===== src/rtl/rename_freelist_ctrl.sv =====
// Physical-register free list for Rename, with branch checkpoints that snapshot the
// allocation pointer so a mispredict can restore the list in a single cycle.
module rename_freelist_ctrl #(
    parameter int unsigned N_LOG      = 32,
    parameter int unsigned N_PHYS     = 64,
    parameter int unsigned N_CHECKPTS = 8,
    localparam int unsigned FL_DEPTH  = N_PHYS - N_LOG,
    localparam int unsigned PREG_W    = $clog2(N_PHYS),
    localparam int unsigned PTR_W     = $clog2(FL_DEPTH) + 1,
    localparam int unsigned CK_W      = $clog2(N_CHECKPTS)
) (
    input  logic              clk,
    input  logic              rst_n,
    input  logic              alloc_req_i,
    output logic              alloc_gnt_o,
    output logic [PREG_W-1:0] alloc_preg_o,
    input  logic              free_valid_i,
    input  logic [PREG_W-1:0] free_preg_i,
    input  logic              ckpt_save_i,
    output logic [CK_W-1:0]   ckpt_id_o,
    output logic              ckpt_avail_o,
    input  logic              ckpt_release_i,
    input  logic              recover_i,
    input  logic [CK_W-1:0]   recover_id_i,
    output logic [PTR_W-1:0]  free_count_o,
    output logic              empty_o,
    output logic              err_o
);

    localparam int unsigned IDX_W = PTR_W - 1;

    logic [PREG_W-1:0] fl_q   [FL_DEPTH];
    logic [PREG_W-1:0] fl_d   [FL_DEPTH];
    logic [PTR_W-1:0]  snap_q [N_CHECKPTS];
    logic [PTR_W-1:0]  snap_d [N_CHECKPTS];

    logic [PTR_W-1:0] head_q, head_d;
    logic [PTR_W-1:0] tail_q, tail_d;
    logic [CK_W-1:0]  ckpt_head_q, ckpt_head_d;
    logic [CK_W-1:0]  ckpt_tail_q, ckpt_tail_d;
    logic [CK_W:0]    ckpt_count_q, ckpt_count_d;
    logic             err_q, err_d;

    logic             full;
    logic             free_nonzero;
    logic             free_fire;
    logic             save_fire;
    logic             rel_fire;
    logic             rec_live;
    logic             rec_ok;
    logic [CK_W-1:0]  rec_dist;
    logic [CK_W:0]    ckpt_count_base;

    assign free_count_o = tail_q - head_q;
    assign empty_o      = (free_count_o == '0);
    assign full         = (free_count_o == PTR_W'(FL_DEPTH));
    assign alloc_preg_o = fl_q[head_q[IDX_W-1:0]];
    assign alloc_gnt_o  = alloc_req_i & ~empty_o & ~recover_i;

    assign ckpt_avail_o = (ckpt_count_q < (CK_W+1)'(N_CHECKPTS));
    assign ckpt_id_o    = ckpt_tail_q;
    assign err_o        = err_q;

    // Live slots are the ckpt_count_q entries starting at ckpt_head_q (modulo depth).
    assign rec_dist = recover_id_i - ckpt_head_q;
    assign rec_live = ({1'b0, rec_dist} < ckpt_count_q);
    assign rec_ok   = recover_i & rec_live;

    assign free_nonzero = (free_preg_i != '0);
    assign free_fire    = free_valid_i & free_nonzero & ~full;
    assign save_fire    = ckpt_save_i & ckpt_avail_o & ~recover_i;
    assign rel_fire     = ckpt_release_i & (ckpt_count_q != '0);

    always_comb begin
        fl_d = fl_q;
        tail_d = tail_q;
        if (free_fire) begin
            fl_d[tail_q[IDX_W-1:0]] = free_preg_i;
            tail_d = tail_q + PTR_W'(1);
        end
    end

    always_comb begin
        snap_d = snap_q;
        head_d = head_q + PTR_W'(alloc_gnt_o);
        ckpt_tail_d = ckpt_tail_q;
        ckpt_count_base = ckpt_count_q;
        if (rec_ok) begin
            head_d = snap_q[recover_id_i];
            ckpt_tail_d = recover_id_i + CK_W'(1);
            ckpt_count_base = {1'b0, rec_dist} + (CK_W+1)'(1);
        end else if (save_fire) begin
            // Snapshot covers the branch's own same-cycle allocation.
            snap_d[ckpt_tail_q] = head_q + PTR_W'(alloc_gnt_o);
            ckpt_tail_d = ckpt_tail_q + CK_W'(1);
            ckpt_count_base = ckpt_count_q + (CK_W+1)'(1);
        end
        ckpt_head_d  = ckpt_head_q + CK_W'(rel_fire);
        ckpt_count_d = ckpt_count_base - (CK_W+1)'(rel_fire);
    end

    always_comb begin
        err_d = err_q;
        if (free_valid_i && free_nonzero && full)      err_d = 1'b1;
        if (ckpt_save_i && !recover_i && !ckpt_avail_o) err_d = 1'b1;
        if (ckpt_release_i && (ckpt_count_q == '0))    err_d = 1'b1;
        if (recover_i && !rec_live)                    err_d = 1'b1;
    end

    always_ff @(posedge clk or negedge rst_n) begin
        if (!rst_n) begin
            for (int i = 0; i < int'(FL_DEPTH); i++) begin
                fl_q[i] <= PREG_W'(N_LOG + i);
            end
            for (int i = 0; i < int'(N_CHECKPTS); i++) begin
                snap_q[i] <= '0;
            end
            head_q       <= '0;
            tail_q       <= PTR_W'(FL_DEPTH);
            ckpt_head_q  <= '0;
            ckpt_tail_q  <= '0;
            ckpt_count_q <= '0;
            err_q        <= 1'b0;
        end else begin
            fl_q         <= fl_d;
            snap_q       <= snap_d;
            head_q       <= head_d;
            tail_q       <= tail_d;
            ckpt_head_q  <= ckpt_head_d;
            ckpt_tail_q  <= ckpt_tail_d;
            ckpt_count_q <= ckpt_count_d;
            err_q        <= err_d;
        end
    end

endmodule


===== config.mk =====
export PLATFORM = asap7
export DESIGN_NAME = rename_freelist_ctrl
export DESIGN_NICKNAME = d
export VERILOG_FILES = /design/src/rtl/rename_freelist_ctrl.sv
export SDC_FILE = /design/constraint.sdc
export NUM_CORES = 1
export LEC_CHECK = 0
export BUFFER_PORTS_ARGS = -buffer_cell BUFx4_ASAP7_75t_R
export CAP_MARGIN = 30
export CORE_ASPECT_RATIO = 0.7
export CORE_MARGIN = 1.5
export CORE_UTILIZATION = 60
export CORNER = TC
export CTS_BUF_LIST = BUFx4_ASAP7_75t_R
export DETAILED_ROUTE_END_ITERATION = 16
export GPL_ROUTABILITY_DRIVEN = 1
export HOLD_SLACK_MARGIN = 5.0
export PLACE_DENSITY = 0.79
export SLEW_MARGIN = 30
export SYNTH_ARGS = -nofsm -noshare
export SYNTH_HDL_FRONTEND = slang
export SYNTH_SLANG_ARGS = --single-unit

===== constraint.sdc =====
# times in ps, capacitances in fF
create_clock -name clk -period 525 [get_ports clk]
set_input_delay 26.25 -clock clk [delete_from_list [all_inputs] [get_ports clk]]
set_output_delay 26.25 -clock clk [all_outputs]
set_load 2 [all_outputs]

==> flow_metrics.tcl, run 1 <==
set metrics [dict create \
    synth_top_area_share_pct 45.78 \
    synth_fa_ha_area_share_pct 0.3080 \
    slowest_delay_ps 80 \
    synthXorXnorAreaFrac_pct 2.598 \
    layout_min_cycle_time_ps 508.1 \
    r2r_end "ckpt_count_q[2]" \
    power_density_nw_per_um2 15010 \
    criticalPathCategory "register to output port" \
    crit_slowest_cell "DFFASRHQNx1" \
    m4_length_um 870 \
    num-fill-cells 1815 \
    synth_comb_area_leader "compound AO/OA/AOI/OAI gates" \
    hold-path-endpoint "ckpt_head_q[1]" \
    io_buffers 34 \
    relSlewSlack_pct 12.49 \
    post-place-cells 1842 \
    antennaDiodeCount 0 \
    async_flop_share_pct 100.0 \
    ioPinCount 35 \
    hold_violations 0 \
    grt_pass1_vias 13490 \
    drc 0 \
    firstDrtPassIters 6 \
    final_cell_mix "263 x DFFASRHQNx1, 263 x TIEHIx1, 224 x AO21x1" \
    grt-ovfl-total 0 \
    die_w_um 25.77 \
    maxCapViolCount 0 \
    dr_wl_m3_um 2199 \
    setup_viol 0 \
    ff2ff_setup_slack_ps 54 \
    detailedRoute.firstIterationViolations 434 \
    vias 15710 \
    rsz0062_at_grt "false" \
    syn_to_final_growth_pct 9.199 \
    peakVddDrop_v 0.005758 \
    path_cells "INVx2 > AND2x2 > FAx1 > MAJx2 > AO21x1 > XNOR2x2 > OR3x2 > OA211x2 > BUFx4" \
    hp-class "input pin to register" \
    syn_area_um2 217.8 \
    fp.dieH_um 18.94 \
    worstSetupEndpointType "output port" \
    final_cells 1940 \
    clkSinkCount 263 \
    final.setup.tns_ps 0 \
    clock_latency_ps 99 \
    grt_max_degree 78 \
    tightestPinTransition_ps 280.0 \
    fmaxAchievable_mhz 1968 \
    finalMaxSlewViolations 0 \
    row_count 58 \
    cp-start-kind "register" \
    synthDistinctLibCells 38 \
    finalCritPeriodShare_pct 96.78 \
    start_util_pct 61.17 \
    path_clk_slew_ps 19 \
    dp_hpwl_um 3114 \
    wl_per_cell_um 2.516 \
    synthFlopType "DFFASRHQNx1" \
    drive_above_1_share_pct 28.40 \
    coreArea_um2 356.0 \
    synth_simple_gate_area_share_pct 20.41 \
    grt_pass1_wl_um 7549 \
    seq_area_frac_synth_pct 45.78 \
    arrival_ps 482 \
    root_buffer "BUFx4" \
    nets 1826 \
    r2r-start "ckpt_head_q[0]" \
    cts_tree "done" \
    ant_nets 0 \
    hp-start "ckpt_release_i" \
    gp_congestion 0.5973 \
    routed_via_density 8.098 \
    required_ps 499 \
    r2r_cells 10 \
    status "finished, final reports clean" \
    ys_ff_latch 263 \
    wl_m2_um 1713 \
    synth_cells 1534 \
    critPathMaxFanout 8 \
    die-area_um2 488.1 \
    synth.largest_area_cell "DFFASRHQNx1" \
    routed_wirelength_um 4881 \
    cp_num_buf_inv 2 \
    ys.warnings.count 1 \
    p_leak_nw 152.4 \
    numCtsBuffers 44 \
    htreeDepth 2 \
    cts_buffer_depth 3 \
    hold_depth 5 \
    synth_area_leaders "DFFASRHQNx1 46%, AO21x1 9.0%, NAND2x1 7.0%" \
    path_delay_family "flip-flops" \
    synth_compound_area_share_pct 24.12 \
    clock_skew_ps 9.504 \
    grtUsageTotal_pct 11.84 \
    avgSynthCellArea_um2 0.1420 \
]
==> report_power, final <==
group	total [W]	switching, W	internal (W)
Sequential	0.00128	0.000242	0.00104
Combinational	0.00189	0.000918	0.000968
Clock	0.000403	0.000208	0.000195
==> repair_timing <==
| item | CTS | global route |
|---|---|---|
| endpoints found under the setup margin | 0 | 5 |
| hold buffers | 25 | 6 |
| hold endpoints to repair | 291 | 31 |
| setup buffers | 0 | 3 |
==> through the flow <==
step / power (W) / hold WS, ps / setup slack (ps) / util (%) / cell area, um2
5_1_grt: 0.003677 / 5.335 / 2.339 / 66.80 / 237.8
3_3_place_gp: 0.003103 / 46.20 / 62.31 / 64.14 / 228.3
2_1_floorplan: 0.002852 / -0.4176 / 28.81 / - / 229.2
6_report: 0.003570 / 10.37 / 16.89 / 66.80 / 237.8
3_5_place_dp: 0.003127 / 45.63 / 56.80 / 64.14 / 228.3
4_1_cts: 0.003527 / 5.054 / 2.216 / 66.40 / 236.4
==> routing by layer <==
| layer | share of wire (%) | vias to the layer above | GRT usage [%] |
|---|---|---|---|
| M1 | - | 5456 | - |
| M2 | 35 | 8617 | 31.80 |
| M3 | 45 | 1514 | 21.74 |
| M4 | 18 | 124 | 3.105 |
| M5 | 2.0 | 0 | 1.888 |
| M6 | 0 | 0 | 0 |
| M7 | 0 | - | 0 |
==> flip-flops by register name (all words and copies together) (netlist names) <==
register      cells
ckpt_count_q      4
ckpt_head_q       3
ckpt_id_o         3
err_o             1
fl_q            192
head_q            6
snap_q           48
tail_q            6
==> cell usage after synthesis, types with 5 or more instances <==
master	number
OAI21x1	10
OR2x2	24
DFFASRHQNx1	263
INVx1	99
AOI21x1	6
BUFx3	27
OR4x1	17
INVx2	5
XNOR2x2	21
AO211x2	13
NAND2x1	175
OA211x2	121
AND2x2	47
OA21x2	108
NOR2x1	139
AO21x1	224
AND3x1	43
BUFx2	95
AOI211x1	12
XOR2x2	11
OR3x1	39
AND4x1	10
==> layout make-up <==
type,count,area (um2),share of cell area (%)
Sequential cell,263,99.70,41.93
Inverter,106,4.782,2.011
Clock inverter,5,0.3062,0.1288
Timing Repair Buffer,93,8.938,3.758
Clock buffer,57,5.817,2.446
Multi-Input combinational cell,1037,103.4,43.47
Tap cell,116,3.383,1.422
Tie cell,263,11.50,4.838
==> cell families (layout without fill, tap and decap cells) <==
group | Yosys count | count (layout)
other cells | 1 | 263
simple gates | 499 | 499
xor+xnor | 35 | 35
fa+ha+maj | 4 | 4
compound gates | 499 | 499
flops | 263 | 263
buf+inv | 233 | 261
==> worst register-to-register path, stage by stage (launching register included) <==
cell         delay [ps]
DFFASRHQNx1          77
OR2x2                36
FAx1                 63
INVx1                28
OA22x2               29
AO221x1              27
AO21x1               67
OR2x2                46
NAND2x1              13
OR3x1                36
XNOR2x2              31
==> how the worst max path moves through the flow <==
stage	from	endpoint	cells past startpoint
3_5_place_dp	tail_q[1]	fl_q[86]	9
6_report	head_q[0]	alloc_gnt_o	9
4_1_cts	head_q[0]	alloc_preg_o[5]	9
2_1_floorplan	head_q[1]	fl_q[38]	14
5_1_grt	head_q[0]	alloc_gnt_o	9
3_3_place_gp	tail_q[1]	fl_q[86]	9
Note: power is estimated with default switching activity, not from simulation.
==> inputs of run 2 (changes only) <==
Settings changed: CORE_ASPECT_RATIO 0.7 to default, REMOVE_ABC_BUFFERS from default to 1.
==> run 2 against run 1 <==
  * The run now ends with negative setup slack unresolved
  * Clock-buffer cell count is 9 higher
  * Global-route usage decreased by 0.28 points
  * Clock power is 8.7% higher
  * Clock skew down 0.85 ps
  * Critical path depth unchanged
  * Via count decreased by 2.3%
  * Non-clock buffer count decreased by 1
  * Combinational power about the same
  * Die area shrank 0.37%
  * Register-to-register slack worse by 10 ps
  * First-iteration DRC count shrank 19%
  * Fmax shrank 3.5%
==> flow_metrics.tcl, run 2 (synthesis results as in run 1) <==
set metrics [dict create \
    status "finished with violations" \
    failed_checks "negative setup slack" \
    gp_congestion 0.5700 \
    hold_depth 5 \
    clock_latency_ps 101 \
    slowest_delay_ps 83 \
    r2r_end "fl_q[37]" \
    layout_min_cycle_time_ps 526.6 \
    root_buffer "BUFx4" \
    final_cell_mix "263 x DFFASRHQNx1, 263 x TIEHIx1, 224 x AO21x1" \
    nets 1828 \
    path_clk_slew_ps 18 \
    die-area_um2 486.2 \
    final_util_pct 66.89 \
    finalMaxSlewViolations 0 \
    worstSetupEndpointType "output port" \
    hp-start "free_preg_i[2]" \
    peakVddDrop_v 0.006807 \
    clock_skew_ps 8.652 \
    power.switching_w 0.001355 \
    firstDrtPassIters 4 \
    clkSinkCount 263 \
    maxCapViolCount 0 \
    ff2ff_setup_slack_ps 44 \
    hold-path-endpoint "fl_q[2]" \
    worst_path_most_repeated_cell "OA21x2" \
    ioPinCount 35 \
    cp-start-kind "register" \
    cp_num_buf_inv 2 \
    fp.dieH_um 22.05 \
    antennaDiodeCount 0 \
    htreeDepth 2 \
    drive_above_1_share_pct 28.75 \
    relSlewSlack_pct 36.56 \
    drc 0 \
    busiest_layer "M2" \
    required_ps 499 \
    switching_share_pct 37.78 \
    row_count 70 \
    fmaxAchievable_mhz 1899 \
    m4_usage_pct 2.587 \
    dp_hpwl_um 2925 \
    grtUsagem2_pct 27.86 \
    r2r-start "head_q[0]" \
    rsz0062_at_grt "true" \
    criticalPathCategory "register to output port" \
    coreArea_um2 359.3 \
    hp-class "input pin to register" \
    hold_violations 0 \
    fin_area_um2 240.3 \
    routed_via_density 7.776 \
    seq_power_share_pct 35.7 \
    tightestPinTransition_ps 203.0 \
    ant_nets 0 \
    detailedRoute.firstIterationViolations 352 \
    die_w_um 22.05 \
    setup_viol 1 \
    grt_max_degree 134 \
    power_density_nw_per_um2 14920 \
    grtUsageTotal_pct 11.55 \
    io_buffers 34 \
    path_cells "BUFx16f > AND2x4 > AO21x1 > OA21x2 > OAI21x1 > AND3x1 > OR3x1 > OA21x2 > BUFx4" \
    path_delay_family "simple AND/OR/NAND/NOR gates" \
    grt-ovfl-total 0 \
    top_register "fl_q" \
    numCtsBuffers 47 \
    cts_buffer_depth 3 \
    p_int_w 0.002230 \
    cts_tree "done" \
    critPathLaunch "head_q[0]" \
    largest_reg_flops 192 \
    start_util_pct 60.62 \
    clkPwrFrac_pct 12.2 \
    comb_power_share_pct 52.1 \
    syn_to_final_growth_pct 10.34 \
    routed_wirelength_um 4708 \
    place_area_um2 228.8 \
    critPathMaxFanout 133 \
    wl_per_cell_um 2.386 \
    r2r_cells 11 \
    p_leak_nw 155.1 \
    arrival_ps 500 \
    crit_slowest_cell "DFFASRHQNx1" \
    finalCritPeriodShare_pct 100.3 \
    grt_pass1_wl_um 7283 \
    vias 15340 \
    setup_ws_ps -1.615 \
    m3_usage_pct 23.86 \
    grt_pass1_vias 13600 \
    reg_top3 "fl_q: 192 flops, snap_q: 48 flops" \
]
[run 2: cell types whose count changed in the layout (fill, tap and decap cells not counted), sizes merged]
cell  change
BUF       +8
INV       +1
[run 2: through the flow]
| stage | setup TNS (ps) | setup slack (ps) | power, W | instances | hold slack (ps) |
|---|---|---|---|---|---|
| 2_1_floorplan | -186016 | -755.6 | 0.002778 | 1669 | -0.4176 |
| 6_report | -1.615 | -1.615 | 0.003585 | 1973 | 13.06 |
| 3_5_place_dp | 0 | 54.40 | 0.003113 | 1862 | 39.53 |
| 5_1_grt | -1.010 | -1.010 | 0.003698 | 1973 | 7.119 |
| 3_3_place_gp | 0 | 65.73 | 0.003089 | 1862 | 40.22 |
| 4_1_cts | 0 | 3.994 | 0.003551 | 1958 | 5.225 |
[run 2: repair_timing]
action                                  4_1_cts  5_1_grt
endpoints found under the setup margin        2        7
gates cloned                                  0        0
pin swaps                                     0        2
gates resized for setup                       2        9
setup buffers                                 0        6
hold endpoints to repair                    251       42
hold buffers                                 24        6
[run 2: worst max path at each step]
stage | endpoint | slack (ps) | depth (start not counted)
global route | alloc_preg_o[5] | -1 | 9
global placement | fl_q[50] | 66 | 11
floorplan | fl_q[36] | -756 | 10
CTS | alloc_gnt_o | 4 | 9
detailed placement | fl_q[51] | 54 | 11
finish | alloc_preg_o[5] | -2 | 9
[run 2: power by group through the flow]
stage	clock, W	sequential (W)	combinational, W
2_1_floorplan	0	0.00134	0.00144
3_3_place_gp	0	0.00129	0.00180
3_5_place_dp	0	0.00129	0.00182
4_1_cts	0.000438	0.00128	0.00183
5_1_grt	0.000461	0.00130	0.00194
6_report	0.000438	0.00128	0.00187
[run 2: worst min-delay path: stages]
cell    delay (ps)
BUFx2           15
BUFx2           17
BUFx4           29
AND3x1          18
AO21x1          17
[run 2: layout make-up]
class	count	area [um2]
Clock buffer	66	6.736
Clock inverter	6	0.3645
Fill cell	1845	119.0
Inverter	106	4.797
Multi-Input combinational cell	1037	103.4
Sequential cell	263	99.70
Tap cell	140	4.082
Tie cell	263	11.50
Timing Repair Buffer	92	9.681
[run 2: routing by layer]
metal,part of all wire [%],routed length (um),vias to the layer above
M7,0,0,-
M6,0,0,0
M5,2.3,106,0
M4,14,655,103
M3,51,2404,1203
M2,33,1542,8573
M1,-,-,5464
==> inputs of run 3 (changes only) <==
==> constraint.sdc (replaced) <==
# times in ps, capacitances in fF
create_clock -name clk -period 525 [get_ports clk]
set_input_delay 105 -clock clk [delete_from_list [all_inputs] [get_ports clk]]
set_output_delay 105 -clock clk [all_outputs]
set_load 2 [all_outputs]
==> run 3 against run 2 <==
  * Utilization rose by 1.1 points
  * Critical endpoint is now alloc_gnt_o
  * Clock skew decreased by 0.34 ps
  * Sequential share of layout area down 0.67 points
  * Critical path type unchanged
  * First-iteration DRC count increased by 29%
  * Critical path depth unchanged
  * Non-clock buffer count rose by 6
  * The flow still finishes with violations (negative setup slack)
  * Cell area grew 1.7%
  * Hold slack improved by 13 ps
  * Register-to-register slack better by 25 ps
  * Cell count is 0.51% higher
  * Power grew 6.0%
  * Routed wire length up 7.2%
==> flow_metrics.tcl, run 3 (synthesis results as in run 1) <==
set metrics [dict create \
    status "finished with violations" \
    failed_checks "negative setup slack" \
    seq_power_share_pct 33.6 \
    htreeDepth 2 \
    r2r_end "fl_q[41]" \
    hold_violations 0 \
    ant_nets 0 \
    final_cell_mix "263 x DFFASRHQNx1, 263 x TIEHIx1, 224 x AO21x1" \
    power_density_nw_per_um2 15560 \
    path_clk_slew_ps 19 \
    drive_above_1_share_pct 29.19 \
    maxCapViolCount 0 \
    fmaxAchievable_mhz 1882 \
    wl_m2_um 1586 \
    finalMaxSlewViolations 0 \
    nets 1835 \
    hp-class "input pin to asynchronous set/reset pin" \
    grt_pass1_vias 13720 \
    io_buffers 34 \
    grt-ovfl-total 0 \
    peakVddDrop_v 0.005631 \
    die_w_um 22.05 \
    largest_reg_flops 192 \
    num-fill-cells 1828 \
    tightestPinTransition_ps 220.9 \
    fin_area_um2 244.3 \
    gp_congestion 0.5841 \
    row_count 70 \
    grtUsageTotal_pct 12.34 \
    setup_ws_ps -6.330 \
    routed_via_density 7.934 \
    setup_viol 6 \
    root_buffer "BUFx4" \
    crit_slowest_cell "DFFASRHQNx1" \
    m4_length_um 810 \
    grt_max_degree 83 \
    detailedRoute.firstIterationViolations 455 \
    power.switching_w 0.001424 \
    die-area_um2 486.2 \
    firstDrtPassIters 4 \
    clock_latency_ps 101 \
    cp-start-kind "register" \
    drc 0 \
    switching_share_pct 37.45 \
    dr_wl_m3_um 2510 \
    vias 15730 \
    grt_pass1_wl_um 7610 \
    worstSetupEndpointType "output port" \
    routed_wirelength_um 5049 \
    clock_skew_ps 8.317 \
    slowest_delay_ps 68 \
    wl_per_cell_um 2.546 \
    cts_buffer_depth 3 \
    fp.dieH_um 22.05 \
    reg_top3 "fl_q: 192 flops, snap_q: 48 flops" \
    arrival_ps 426 \
    start_util_pct 60.62 \
    required_ps 420 \
    r2r-start "head_q[0]" \
    clkSinkCount 263 \
    dp_hpwl_um 2971 \
    top_register "fl_q" \
    pre_cts_ws_ps 55.10 \
    numCtsBuffers 47 \
    ioPinCount 35 \
    finalCritPeriodShare_pct 101.2 \
    relSlewSlack_pct 30.98 \
    coreArea_um2 359.3 \
    antennaDiodeCount 0 \
    cts_tree "done" \
    criticalPathCategory "register to output port" \
    rsz0062_at_grt "true" \
    ff2ff_setup_slack_ps 69 \
    layout_min_cycle_time_ps 531.3 \
    clkPwrFrac_pct 12.0 \
    place_area_um2 230.1 \
    p_leak_nw 161.6 \
    p_int_w 0.002377 \
    finalPower_w 0.003801 \
    comb_power_share_pct 54.4 \
    path_cells "INVx2 > AND2x4 > FAx1 > MAJx2 > AO21x1 > XNOR2x2 > OR3x1 > OA211x2 > BUFx6f" \
    syn_to_final_growth_pct 12.17 \
    hold_slack_ps 25.97 \
    r2r_cells 11 \
    critPathMaxFanout 3 \
]
[run 3: how the worst max path moves through the flow]
stage | start | end | cells after the start
2_1_floorplan | head_q[0] | alloc_gnt_o | 8
3_3_place_gp | head_q[0] | tail_q[5] | 11
3_5_place_dp | head_q[0] | fl_q[41] | 11
4_1_cts | head_q[0] | empty_o | 9
5_1_grt | head_q[0] | alloc_gnt_o | 9
6_report | head_q[0] | alloc_gnt_o | 9
[run 3: per-stage QoR]
step / instances / setup TNS, ps / util [%]
6_report: 1983 / -18.78 / 67.99
4_1_cts: 1976 / -34.06 / 67.67
5_1_grt: 1983 / -126.3 / 67.99
3_3_place_gp: 1872 / 0 / 64.06
2_1_floorplan: 1669 / -187119 / -
3_5_place_dp: 1872 / 0 / 64.06
[run 3: what timing repair did]
item / in CTS / in global routing
setup buffers: 15 / 3
cloned: 14 / 3
endpoints found under the hold margin: 0 / 1
pin swaps: 19 / 11
hold buffers: 0 / 1
setup endpoints to repair: 9 / 8
gates resized for setup: 43 / 12
[run 3: per-layer routing]
metal | track usage (%) | part of all wire [%] | vias to the layer above
M1 | - | - | 5481
M3 | 25.21 | 50 | 1403
M4 | 3.514 | 16 | 149
M6 | 0 | 0.059 | 0
M2 | 29.44 | 31 | 8697
M7 | 0 | 0 | -
M5 | 2.317 | 2.7 | 4
[run 3: cell type report]
class | instances | area, um2 | share of cell area (%)
multi-input cells | 1037 | 103.6 | 42.41
inverters | 106 | 4.826 | 1.976
well taps | 140 | 4.082 | 1.671
flip-flops and latches | 263 | 99.70 | 40.82
clock inverters | 4 | 0.2333 | 0.09551
tie cells | 263 | 11.50 | 4.710
repair inverters | 1 | 0.04374 | 0.01791
clock buffers | 71 | 7.246 | 2.967
repair buffers | 98 | 13.03 | 5.336
[run 3: critical path: cells and delay by family, from the launching register on]
family	cells	cell delay (ps)
DFF	1	68
and+or+nand+nor	2	54
adders and majority gates	2	72
xor gates and xnor gates	1	37
buffers and inverters	2	36
AOI/OAI and AO/OA	2	59
[run 3: power groups by stage]
stage	Combinational (W)	Sequential, W	Clock [W]
2_1_floorplan	0.00144	0.00134	0
3_3_place_gp	0.00181	0.00128	0
3_5_place_dp	0.00183	0.00129	0
4_1_cts	0.00200	0.00127	0.000453
5_1_grt	0.00214	0.00129	0.000477
6_report	0.00207	0.00128	0.000455
